`config.mk`:
```
export PLATFORM = asap7
export DESIGN_NAME = mem_port_arbiter
export DESIGN_NICKNAME = d
export VERILOG_FILES = /design/src/rtl/mem_port_arbiter.sv
export SDC_FILE = /design/constraint.sdc
export NUM_CORES = 1
export LEC_CHECK = 0
export BUFFER_PORTS_ARGS = -buffer_cell BUFx2_ASAP7_75t_R
export CAP_MARGIN = 20
export CELL_PAD_IN_SITES_DETAIL_PLACEMENT = 2
export CELL_PAD_IN_SITES_GLOBAL_PLACEMENT = 2
export CORE_MARGIN = 1
export CORE_UTILIZATION = 29
export CORNER = BC
export CTS_CLUSTER_SIZE = 10
export DETAILED_ROUTE_END_ITERATION = 16
export PLACE_DENSITY = 0.86
export SYNTH_ARGS = -nofsm -noshare
export SYNTH_HDL_FRONTEND = slang
export SYNTH_SLANG_ARGS = --single-unit
export TNS_END_PERCENT = 20
```
`constraint.sdc`:
```
# times in ps, capacitances in fF
create_clock -name clk_i -period 300 [get_ports clk_i]
set_input_delay 45 -clock clk_i [delete_from_list [all_inputs] [get_ports clk_i]]
set_output_delay 45 -clock clk_i [all_outputs]
set_load 5 [all_outputs]
```
`src/rtl/mem_port_arbiter.sv`:
```
// ---------------------------------------------------------------------------
// mem_port_arbiter
//
// Shares a single memory request/response port between an instruction-fetch
// requester (read only) and a load/store requester. Exactly one transaction is
// in flight at a time. The FSM walks IDLE -> REQ -> RSP -> IDLE:
//   IDLE : arbitrate, pulse the winner's grant, latch its request fields
//   REQ  : present the latched request to memory until mem_gnt_i
//   RSP  : wait for mem_rvalid_i and route the response to the owner
// The data side has priority. When the macro MEM_ARB_STARVE_GUARD_EN is
// defined, a 2-bit counter lets fetch win one contested arbitration after
// three consecutive contested data wins.
//
// Parameters
//   ADDR_W        address width
//   DATA_W        data width (byte enables are DATA_W/8 wide)
//
// Ports
//   clk_i, rst_ni                 clock, asynchronous active-low reset
//   if_req_i, if_addr_i           fetch request (held until if_gnt_o)
//   if_gnt_o                      fetch accepted (one-cycle pulse)
//   if_rvalid_o, if_rdata_o       fetch response
//   d_req_i, d_we_i, d_addr_i,
//   d_wdata_i, d_be_i             load/store request (held until d_gnt_o)
//   d_gnt_o                       load/store accepted (one-cycle pulse)
//   d_rvalid_o, d_rdata_o         load/store response
//   mem_req_o, mem_we_o,
//   mem_addr_o, mem_wdata_o,
//   mem_be_o                      shared memory request (zero when idle)
//   mem_gnt_i                     memory accepted the request
//   mem_rvalid_i, mem_rdata_i     memory response (reads and writes)
//   busy_o                        high whenever the FSM is not IDLE
// ---------------------------------------------------------------------------
module mem_port_arbiter #(
  parameter int ADDR_W = 32,
  parameter int DATA_W = 32
) (
  input  logic                  clk_i,
  input  logic                  rst_ni,
  // instruction fetch side
  input  logic                  if_req_i,
  input  logic [ADDR_W-1:0]     if_addr_i,
  output logic                  if_gnt_o,
  output logic                  if_rvalid_o,
  output logic [DATA_W-1:0]     if_rdata_o,
  // load/store side
  input  logic                  d_req_i,
  input  logic                  d_we_i,
  input  logic [ADDR_W-1:0]     d_addr_i,
  input  logic [DATA_W-1:0]     d_wdata_i,
  input  logic [DATA_W/8-1:0]   d_be_i,
  output logic                  d_gnt_o,
  output logic                  d_rvalid_o,
  output logic [DATA_W-1:0]     d_rdata_o,
  // shared memory port
  output logic                  mem_req_o,
  output logic                  mem_we_o,
  output logic [ADDR_W-1:0]     mem_addr_o,
  output logic [DATA_W-1:0]     mem_wdata_o,
  output logic [DATA_W/8-1:0]   mem_be_o,
  input  logic                  mem_gnt_i,
  input  logic                  mem_rvalid_i,
  input  logic [DATA_W-1:0]     mem_rdata_i,
  // status
  output logic                  busy_o
);

  localparam int BE_W = DATA_W / 8;

  typedef enum logic [1:0] {
    ST_IDLE = 2'd0,
    ST_REQ  = 2'd1,
    ST_RSP  = 2'd2
  } state_t;

  typedef enum logic [1:0] {
    OWN_NONE = 2'd0,
    OWN_I    = 2'd1,
    OWN_D    = 2'd2
  } owner_t;

  state_t              state_q, state_d;
  owner_t              owner_q, owner_d;
  logic [ADDR_W-1:0]   addr_q,  addr_d;
  logic [DATA_W-1:0]   wdata_q, wdata_d;
  logic [BE_W-1:0]     be_q,    be_d;
  logic                we_q,    we_d;

  logic                win_d;      // data side wins this cycle
  logic                win_i;      // fetch side wins this cycle
  logic                contested;  // both sides requesting in IDLE
  logic                rsp_take;   // response accepted this cycle

  assign contested = d_req_i && if_req_i;

`ifdef MEM_ARB_STARVE_GUARD_EN
  logic [1:0]          starve_q, starve_d;
`endif

  // -------------------------------------------------------------------------
  // Arbitration. Grants are only issued from IDLE and are gated with rst_ni
  // so that nothing is granted while reset is asserted.
  // -------------------------------------------------------------------------
  always_comb begin
    win_d = 1'b0;
    win_i = 1'b0;
    if (rst_ni && (state_q == ST_IDLE)) begin
`ifdef MEM_ARB_STARVE_GUARD_EN
      // After three consecutive contested data wins the fetch side gets
      // one turn so it cannot be starved by a stream of loads/stores.
      if (contested && (starve_q == 2'd3)) begin
        win_i = 1'b1;
      end else if (d_req_i) begin
        win_d = 1'b1;
      end else if (if_req_i) begin
        win_i = 1'b1;
      end
`else
      if (d_req_i) begin
        win_d = 1'b1;
      end else if (if_req_i) begin
        win_i = 1'b1;
      end
`endif
    end
  end

`ifdef MEM_ARB_STARVE_GUARD_EN
  // Counts consecutive contested arbitrations won by the data side; any
  // uncontested arbitration, or a contested one won by fetch, clears it.
  always_comb begin
    starve_d = starve_q;
    if (win_d || win_i) begin
      if (contested && win_d) begin
        starve_d = starve_q + 2'd1;
      end else begin
        starve_d = 2'd0;
      end
    end
  end

  always_ff @(posedge clk_i or negedge rst_ni) begin
    if (!rst_ni) begin
      starve_q <= 2'd0;
    end else begin
      starve_q <= starve_d;
    end
  end
`endif

  // -------------------------------------------------------------------------
  // FSM next state and request latching
  // -------------------------------------------------------------------------
  assign rsp_take = (state_q == ST_RSP) && mem_rvalid_i;

  always_comb begin
    state_d = state_q;
    owner_d = owner_q;
    addr_d  = addr_q;
    wdata_d = wdata_q;
    be_d    = be_q;
    we_d    = we_q;
    unique case (state_q)
      ST_IDLE: begin
        if (win_d) begin
          owner_d = OWN_D;
          addr_d  = d_addr_i;
          wdata_d = d_wdata_i;
          be_d    = d_be_i;
          we_d    = d_we_i;
          state_d = ST_REQ;
        end else if (win_i) begin
          owner_d = OWN_I;
          addr_d  = if_addr_i;
          wdata_d = '0;
          be_d    = '1;
          we_d    = 1'b0;
          state_d = ST_REQ;
        end
      end
      ST_REQ: begin
        // A response arriving together with the grant is not taken here;
        // it can only be accepted from the RSP state onwards.
        if (mem_gnt_i) begin
          state_d = ST_RSP;
        end
      end
      ST_RSP: begin
        if (mem_rvalid_i) begin
          owner_d = OWN_NONE;
          addr_d  = '0;
          wdata_d = '0;
          be_d    = '0;
          we_d    = 1'b0;
          state_d = ST_IDLE;
        end
      end
      default: begin
        owner_d = OWN_NONE;
        addr_d  = '0;
        wdata_d = '0;
        be_d    = '0;
        we_d    = 1'b0;
        state_d = ST_IDLE;
      end
    endcase
  end

  always_ff @(posedge clk_i or negedge rst_ni) begin
    if (!rst_ni) begin
      state_q <= ST_IDLE;
      owner_q <= OWN_NONE;
      addr_q  <= '0;
      wdata_q <= '0;
      be_q    <= '0;
      we_q    <= 1'b0;
    end else begin
      state_q <= state_d;
      owner_q <= owner_d;
      addr_q  <= addr_d;
      wdata_q <= wdata_d;
      be_q    <= be_d;
      we_q    <= we_d;
    end
  end

  // -------------------------------------------------------------------------
  // Outputs. The memory request fields are forced to zero outside REQ so the
  // bus never shows stale values while no request is presented.
  // -------------------------------------------------------------------------
  always_comb begin
    if_gnt_o    = win_i;
    d_gnt_o     = win_d;

    mem_req_o   = 1'b0;
    mem_we_o    = 1'b0;
    mem_addr_o  = '0;
    mem_wdata_o = '0;
    mem_be_o    = '0;
    if (state_q == ST_REQ) begin
      mem_req_o   = 1'b1;
      mem_we_o    = we_q;
      mem_addr_o  = addr_q;
      mem_wdata_o = wdata_q;
      mem_be_o    = be_q;
    end

    if_rvalid_o = 1'b0;
    if_rdata_o  = '0;
    d_rvalid_o  = 1'b0;
    d_rdata_o   = '0;
    if (rsp_take && (owner_q == OWN_I)) begin
      if_rvalid_o = 1'b1;
      if_rdata_o  = mem_rdata_i;
    end
    if (rsp_take && (owner_q == OWN_D)) begin
      d_rvalid_o  = 1'b1;
      d_rdata_o   = mem_rdata_i;
    end

    busy_o      = (state_q != ST_IDLE);
  end

endmodule

```
# After elaboration in Yosys (flattened, before gate mapping)
# Index checks and enable logic that the tools add are counted.
# word_totals
register_bits,73
elab_cells,58
output_inout_bits,139
# op_classes
n_reduce_logical,8
n_mux,36
bitwise_logic,1
eq_ne,7
# op_table
operator,n
$mux 32,9
$pmux 32 s3,2
$mux 4,4
$mux 1,12
$pmux 2 s3,2
$pmux 4 s3,1
$mux 2,5
$reduce_and 3->1,2
$eq 2x1->1 const B,2
$eq 2x2->1 const B,2
$logic_and 1x1->1,4
$ne 2x2->1 const B,2
$ne 3x3->1 const B,1
$pmux 1 s3,1
$logic_not 2->1,1
$reduce_bool 2->1,1
$not 1->1,1

# Logic depth before layout (Yosys ltp)
# Gate-level depths: netlist (run 1).
# depth
depth_word,6
depth_mapped,7

# Worst setup path before layout (run 1)
# No wires, ideal clock.
# synth_timing
kind,register to output
startpoint,register state_q[1]
endpoint,output d_rdata_o[22]
path_buffers,2
arrival_time_ps,159.4
setup_slack_ps,95.6
stages_incl_launch_ff,7
required_ps,255.0
path_cell_list,DFFASRHQNx1 > BUFx6f > INVx1 > AND3x1 > AND3x1 > BUFx4f > AND2x2
# synth_between
elab_chain_len,4
# synth_rtl
element,line_no,source
"start, declared",82,"state_t state_q, state_d;"
"start signal, assigned",218,state_q <= state_d;
$eq 2x2->1,154,assign rsp_take = (state_q == ST_RSP) && mem_rvalid_i;
$logic_and 1x1->1,154,
$logic_and 1x1->1,256,if (rsp_take && (owner_q == OWN_D)) begin
$mux 32,256,
"end, declared",54,"output logic [DATA_W-1:0] d_rdata_o,"
# No other way between the ends.

# Worst setup path after layout (run 1)
# layout_timing
startpoint,register state_q[0]
endpoint,output mem_wdata_o[0]
# layout_between
elab_chain_len,2
# layout_rtl
element,line_no,source
$eq 2x1->1,240,if (state_q == ST_REQ) begin
$mux 32,240,
"end, declared",59,"output logic [DATA_W-1:0] mem_wdata_o,"
# No other way between the ends.

==> flow_metrics.tcl, run 1 <==
set metrics [dict create \
    portBuffers 277 \
    antenna_cells 0 \
    hold_class "primary input to flop" \
    vias_per_cell 6.42 \
    skew_ps 2.11 \
    swShare_pct 43.0 \
    clock_latency_ps 47 \
    netlist_area_um2 64.2 \
    htree_levels 3 \
    timing.slew.headroom_pct 53.4 \
    fp-row-count 54 \
    grt_setup_unrepaired "no" \
    critPathMaxFanout 46 \
    synthArstFlopShare_pct 100 \
    drtIter0Drc 144 \
    synth_area_leaders "DFFASRHQNx1 43%, AND3x1 14%, AND2x2 8.7%" \
    drv_slew 0 \
    syn_area_per_cell_um2 0.132 \
    overflow 0 \
    critPathCaptureType "output port" \
    hold_path_end "state_q[0]" \
    antenna_left 0 \
    cts-buffers-inserted 9 \
    cts.sinks 73 \
    hold_violations 0 \
    fin_util_pct 41.4 \
    min_path_cells 2 \
    drive_gt1_share_pct 53.4 \
    cts_root_buffer "BUFx4" \
    synth_flop_cell "DFFASRHQNx1" \
    postSynthCellCount 485 \
    worstRegToRegCells 6 \
    r2r_slack_ps 66 \
    fmax_mhz 3590 \
    stdcell_count 923 \
    dpl_cell_area_um2 88.0 \
    yosys-top-cells-count "101 x AND3x1, 73 x DFFASRHQNx1, 73 x INVx1" \
    netlist.top_cell.by_area "DFFASRHQNx1" \
    power_frac_comb_pct 56.3 \
    syn_to_final_growth_pct 39.7 \
    routabilityCongestion 0.559 \
    cts_buffer_depth 2 \
    p_sw_w 0.000844 \
    grt_max_degree 68 \
    yosysTopAreaCellShare_pct 43.1 \
    setup_tns_ps 0 \
    grt_use_total_pct 8.89 \
    m3_length_um 890 \
    cts_resized 0 \
    period_needed_ps 279 \
    fill_cells 1453 \
    hold_slack_ps 3.72 \
    drcViolationCount 0 \
    final_cell_area_um2 89.7 \
    dp_cells 907 \
    finalSetupViolCount 0 \
    pwr-share-clk_pct 12.8 \
    vias 5929 \
    synth.distinct_cells 25 \
    wl_m2_um 841 \
    yosysSeqAreaShare_pct 43.1 \
    ctsHoldBuffers 0 \
    top_level_ports 278 \
    yosys_register_bits 73 \
    core_um2 217 \
    power_leakage_nw 47.5 \
    wl_um 2150 \
    nets 949 \
    rr_startpoint "state_q[1]" \
    final.period_utilization_pct 92.9 \
    ys.warnings.count 1 \
    min_from "mem_gnt_i" \
    cap_violations 0 \
    crit_arrival_ps 234 \
    grt_pass1_vias 5731 \
    drt_pass1_iterations 4 \
    yosysMostFrequentCell "AND3x1" \
    seq_power_share_pct 30.9 \
    cp.required_ps 255 \
    hpwlAfterDp_um 1630 \
    p_int_w 0.00112 \
    power.density_mw_per_mm2 21900 \
    outcome "complete, no violations" \
    wl_per_cell_um 2.33 \
    path_class "flop to output port" \
    tightest_slew_ps 149 \
    rr_endpoint "addr_q[18]" \
    clk_pin_slew_ps 17 \
    dieArea_um2 285 \
    grt_pass1_wl_um 3220 \
    die_width_um 16.9 \
    start_util_pct 29.6 \
    routed-wl-m4_um 306 \
    cts_setup_buffers 0 \
    crit_path_start_kind "flop" \
    cts_tree "built" \
    ir_drop_mv 4.36 \
    die_h_um 16.9 \
]
## cells in the final DEF, fill, tap and decap left out, types with 2 or more instances in the layout
cell         count
NAND2x1          7
AND3x1         101
TIEHIx1         73
BUFx2          278
AO21x2          30
INVx1           73
BUFx3            8
AND2x2          64
INVx3            2
NOR2x1           4
AOI21x1          2
AO32x1          33
BUFx4            9
BUFx6f           5
AO22x1           2
AOI22x1          4
DFFASRHQNx1     73
AO21x1           5
AO22x2          30
AND4x1           2
INVx5            2
## logic make-up after synthesis
family | Yosys count | share of synthesized area [%]
AO/OA/AOI/OAI | 108 | 20.3
buffers and inverters | 122 | 11.5
flip-flops | 73 | 43.1
AND/OR/NAND/NOR | 181 | 25.0
other | 1 | 0.0681
## area by class of cell
class / instances / area, um2 / share of cell area [%]
inverters: 74 / 3.31 / 3.69
repair buffers: 290 / 21.6 / 24.1
clock inverters: 5 / 0.437 / 0.488
multi-input cells: 289 / 29.1 / 32.4
well taps: 108 / 3.15 / 3.51
clock buffers: 11 / 1.22 / 1.37
tie cells: 73 / 3.19 / 3.56
flip-flops and latches: 73 / 27.7 / 30.9
## critical path: stages (launching register included)
cell	delay, ps
DFFASRHQNx1	57
INVx1	15
BUFx3	33
AND3x1	29
BUFx2	20
## registers in the layout, indices dropped and copies added (netlist names)
register / flops
be_q: 4
addr_q: 32
owner_q: 2
state_q: 2
we_q: 1
wdata_q: 32
## power by group through the flow
stage / combinational (W) / sequential, W / clock [W]
global route: 0.00116 / 0.000614 / 0.000269
global placement: 0.00110 / 0.000614 / 0
CTS: 0.00111 / 0.000609 / 0.000258
floorplan: 0.000910 / 0.000610 / 0
detailed placement: 0.00111 / 0.000619 / 0
finish: 0.00111 / 0.000607 / 0.000252
## routing by layer
layer  GRT usage [%]  vias up
M7                 0        -
M6                 0        4
M5              3.19        4
M4              5.02      112
M3              15.3      442
M2              20.6     3140
M1                 -     2227
## through the flow
step                setup slack (ps)  total power [W]
floorplan                       95.6          0.00152
global placement                78.7          0.00172
detailed placement              78.3          0.00173
CTS                             27.0          0.00198
global route                    10.5          0.00204
finish                          21.2          0.00196
## worst max-delay path by stage
stage	start	end	cells past startpoint	slack, ps
CTS	state_q[1]	d_rdata_o[9]	6	27
detailed placement	state_q[1]	addr_q[22]	6	78
finish	state_q[0]	mem_wdata_o[0]	4	21
global placement	state_q[1]	addr_q[24]	6	79
global route	state_q[0]	mem_wdata_o[0]	4	11
floorplan	state_q[1]	d_rdata_o[22]	6	96
Note: power is estimated with default switching activity, not from simulation.
==> inputs of run 2 (changes only) <==
--- a/config.mk
+++ b/config.mk
@@ -14,7 +14,8 @@
 export CORNER = BC
 export CTS_CLUSTER_SIZE = 10
 export DETAILED_ROUTE_END_ITERATION = 16
-export PLACE_DENSITY = 0.86
+export PLACE_DENSITY = 0.95
+export REMOVE_ABC_BUFFERS = 1
 export SYNTH_ARGS = -nofsm -noshare
 export SYNTH_HDL_FRONTEND = slang
 export SYNTH_SLANG_ARGS = --single-unit
==> run 2 against run 1 <==
Against the previous run:
- sequential share of layout area is 0.16 points lower
- cell count rose by 0.65%
- cell area grew 0.52%
- first-iteration DRC count up 33%
- flip-flop and latch count unchanged
- register-to-register slack gained 12 ps
- via count rose by 0.84%
- die area is the same
- core utilization up 0.22 points
- largest power group unchanged
==> flow_metrics.tcl, run 2 (synthesized netlist as in run 1, its figures left out) <==
set metrics [dict create \
    power.density_mw_per_mm2 21900 \
    tightest_slew_ps 112 \
    regArea_um2 27.7 \
    cts-buffers-inserted 9 \
    top_regs "addr_q x32, wdata_q x32, be_q x4" \
    wl_um 2190 \
    period_needed_ps 291 \
    skew_ps 2.70 \
    ir_drop_mv 5.00 \
    ctsHoldBuffers 1 \
    fp-row-count 54 \
    timing.slew.headroom_pct 65.0 \
    final_common_cell "BUFx2" \
    start_util_pct 29.6 \
    fill_cells 1454 \
    cts_tree "built" \
    dp_slack_ps 61.4 \
    setup_tns_ps 0 \
    overflow 0 \
    crit_arrival_ps 246 \
    vias_per_cell 6.44 \
    wl_per_cell_um 2.36 \
    nets 955 \
    cp.required_ps 255 \
    outcome "complete, no violations" \
    cts_root_buffer "BUFx4" \
    cts_resized 0 \
    critPathCaptureType "output port" \
    drt_pass1_iterations 4 \
    postLayoutSetupSlackWorst_ps 8.85 \
    clk_pin_slew_ps 19 \
    hold_violations 0 \
    finalSetupViolCount 0 \
    core_um2 217 \
    drcViolationCount 0 \
    drv_slew 0 \
    grt_max_degree 62 \
    cts.sinks 73 \
    stdcell_count 929 \
    path_class "flop to output port" \
    final_cell_area_um2 90.2 \
    final_cell_mix "279 x BUFx2, 101 x AND3x1, 73 x INVx1, 73 x DFFASRHQNx1, 73 x TIEHIx1" \
    fmax_mhz 3430 \
    cts_buffer_depth 2 \
    vias 5979 \
    grt_pass1_vias 5971 \
    cap_violations 0 \
    die_h_um 16.9 \
    routabilityCongestion 0.536 \
    hold_class "primary input to flop" \
    hpwlAfterDp_um 1700 \
    crit_path_start_kind "flop" \
    syn_to_final_growth_pct 40.4 \
    grt_setup_unrepaired "no" \
    hold_slack_ps 5.85 \
    power_leakage_nw 47.8 \
    antenna_left 0 \
    dpl_cell_area_um2 88.4 \
    die_width_um 16.9 \
    cts_setup_buffers 0 \
    htree_levels 3 \
    dp_cells 912 \
    antenna_cells 0 \
    top_level_ports 278 \
    final.period_utilization_pct 97.1 \
    dieArea_um2 285 \
    critPathMaxFanout 33 \
    portBuffers 277 \
    drtIter0Drc 191 \
    drive_gt1_share_pct 53.7 \
    clock_latency_ps 47 \
    grt_use_total_pct 9.05 \
    multi_input_area_um2 29.1 \
    grt_pass1_wl_um 3270 \
]
run 2: layout make-up:
cell class / count / share of cell area (%)
Multi-Input combinational cell: 289 / 32.3
Inverter: 74 / 3.67
Tie cell: 73 / 3.54
Clock inverter: 5 / 0.501
Timing Repair Buffer: 296 / 24.5
Clock buffer: 11 / 1.36
Sequential cell: 73 / 30.7
Tap cell: 108 / 3.49
run 2: final timing paths:
kind                                    start             to  slack (ps)  cells past startpoint
worst max-delay path               state_q[1]  d_rdata_o[10]           9                      6
worst min-delay path            d_wdata_i[17]    wdata_q[17]           6                      2
worst max register to register     state_q[1]     addr_q[19]          79                      4
worst min register to register        be_q[3]        be_q[3]          40                      1
max in group asynchronous              rst_ni    wdata_q[30]         248                      2
min in group asynchronous              rst_ni     owner_q[0]          14                      2
run 2: per-layer routing:
metal / global-route usage, % / routed length [um]
M4: 4.68 / 283
M3: 16.9 / 965
M7: 0 / 0
M2: 19.3 / 803
M5: 3.87 / 137
M6: 0 / 0
run 2: power breakdown:
group / switching, W / total, W / internal, W
registers: 0.0000610 / 0.000609 / 0.000548
logic: 0.000642 / 0.00111 / 0.000466
clock network: 0.000145 / 0.000254 / 0.000109
run 2: metrics by stage:
stage,utilization [%],total power (W)
floorplan,-,0.00146
global placement,40.7,0.00171
detailed placement,40.8,0.00173
CTS,41.6,0.00198
global route,41.6,0.00205
finish,41.6,0.00197
run 2: critical path: stages (launching register included):
cell and delay, ps:
DFFASRHQNx1 62, INVx1 16, AND3x1 22, AND3x1 19
BUFx3 31, AND2x2 23, BUFx2 19
==> inputs of run 3 (changes only) <==
--- a/config.mk
+++ b/config.mk
@@ -14,6 +14,7 @@
 export CORNER = BC
 export CTS_CLUSTER_SIZE = 10
 export DETAILED_ROUTE_END_ITERATION = 16
+export MAX_ROUTING_LAYER = M5
 export PLACE_DENSITY = 0.95
 export REMOVE_ABC_BUFFERS = 1
 export SYNTH_ARGS = -nofsm -noshare
==> run 3 against run 2 <==
Against the previous run:
- total power grew 0.84%
- critical path depth is the same
- clock-buffer cell count is the same
- largest cell class unchanged
- cell count grew 0.22%
- non-clock buffer count grew 2
- worst setup slack gained 13 ps
==> flow_metrics.tcl, run 3 (synthesized netlist as in run 1, its figures left out) <==
set metrics [dict create \
    drt_pass1_iterations 4 \
    vias_per_cell 6.52 \
    clock_latency_ps 47 \
    path_buf_inv 3 \
    dp_slack_ps 61.1 \
    critPathCaptureType "output port" \
    crit_start "state_q[1]" \
    min_from "d_wdata_i[17]" \
    crit_family "buffers and inverters" \
    fp-row-count 54 \
    crit_top_cell "AND3x1" \
    power.density_mw_per_mm2 22000 \
    start_util_pct 29.6 \
    cap_violations 0 \
    crit_arrival_ps 233 \
    vias 6072 \
    tightest_slew_ps 142 \
    hold_path_end "wdata_q[17]" \
    die_width_um 16.9 \
    cp_cell_sequence "INVx1 > AND3x1 > AND3x1 > BUFx3 > AND2x2 > BUFx2" \
    dpl_cell_area_um2 88.4 \
    hold_violations 0 \
    hpwlAfterDp_um 1710 \
    critPathMaxFanout 33 \
    outcome "complete, no violations" \
    drv_slew 0 \
    core_um2 217 \
    htree_levels 3 \
    antenna_cells 0 \
    rr_startpoint "state_q[1]" \
    top_regs "addr_q x32, wdata_q x32, be_q x4" \
    rr_endpoint "addr_q[19]" \
    cts_tree "built" \
    cts_resized 0 \
    routabilityCongestion 0.574 \
    skew_ps 2.43 \
    cts_root_buffer "BUFx4" \
    worstRegToRegCells 5 \
    die_h_um 16.9 \
    max_stage_delay_ps 51 \
    finalSetupViolCount 0 \
    crit_path_start_kind "flop" \
    clk_pin_slew_ps 19 \
    syn_to_final_growth_pct 40.9 \
    grt_use_total_pct 11.8 \
    wl_um 2190 \
    grt_pass1_vias 5941 \
    timing.slew.headroom_pct 55.7 \
    postLayoutSetupSlackWorst_ps 21.5 \
    path_class "flop to output port" \
    power_leakage_nw 48.2 \
    final_cell_area_um2 90.4 \
    fmax_mhz 3590 \
    drtIter0Drc 106 \
    cts.sinks 73 \
    period_needed_ps 278 \
    min_path_cells 2 \
    final_common_cell "BUFx2" \
    final_cell_mix "278 x BUFx2, 101 x AND3x1, 73 x INVx1, 73 x DFFASRHQNx1, 73 x TIEHIx1" \
    drive_gt1_share_pct 53.8 \
    cts_buffer_depth 2 \
    cp.required_ps 255 \
    critPathSlowestCell "DFFASRHQNx1" \
    r2r_slack_ps 79 \
    drcViolationCount 0 \
    ir_drop_mv 5.99 \
    final.period_utilization_pct 92.8 \
    wl_per_cell_um 2.35 \
    portBuffers 277 \
    nets 957 \
    top_level_ports 278 \
    hold_class "primary input to flop" \
    grt_pass1_wl_um 3280 \
    cts-buffers-inserted 9 \
    dieArea_um2 285 \
    grt_max_degree 62 \
    overflow 0 \
    grt_setup_unrepaired "no" \
    antenna_left 0 \
]
## run 3: through the flow
step | setup TNS (ps) | utilization [%] | power (W) | hold slack (ps) | instances
finish | 0 | 41.8 | 0.00199 | 5.78 | 931
CTS | 0 | 41.7 | 0.00200 | 0.0536 | 928
detailed placement | 0 | 40.8 | 0.00174 | 40.5 | 912
global placement | 0 | 40.7 | 0.00171 | 39.9 | 911
floorplan | -11570 | - | 0.00146 | 28.1 | 509
global route | 0 | 41.8 | 0.00207 | 1.78 | 931
## run 3: area by class of cell
class | instances | area [um2]
fill | 1462 | 126
multi-input combinational | 289 | 29.1
sequential | 73 | 27.7
timing repair buffer | 298 | 22.2
inverter | 74 | 3.31
tie | 73 | 3.19
tap | 108 | 3.15
clock buffer | 11 | 1.33
clock inverter | 5 | 0.452
## run 3: worst max path at each step
stage                         end  cells after the start
floorplan              addr_q[10]                      3
finish              d_rdata_o[16]                      6
CTS                 d_rdata_o[16]                      6
global route        d_rdata_o[16]                      6
global placement    d_rdata_o[15]                      6
detailed placement  d_rdata_o[16]                      6
## run 3: metal layers
layer	global-route usage, %	wire [um]
M7	-	0
M6	-	0
M5	3.32	124
M4	5.01	290
M3	17.2	986
M2	19.4	791
## run 3: repair_timing
action                                  in CTS  in global routing
endpoints found under the setup margin       0                 56
setup buffers                                0                  2
endpoints found under the hold margin        0                  1
hold buffers                                 0                  1
## run 3: power breakdown
part / switching (W) / total, W / internal (W)
Sequential: 0.0000593 / 0.000608 / 0.000549
Combinational: 0.000646 / 0.00112 / 0.000471
Clock: 0.000145 / 0.000265 / 0.000120
Total: 0.000849 / 0.00199 / 0.00114
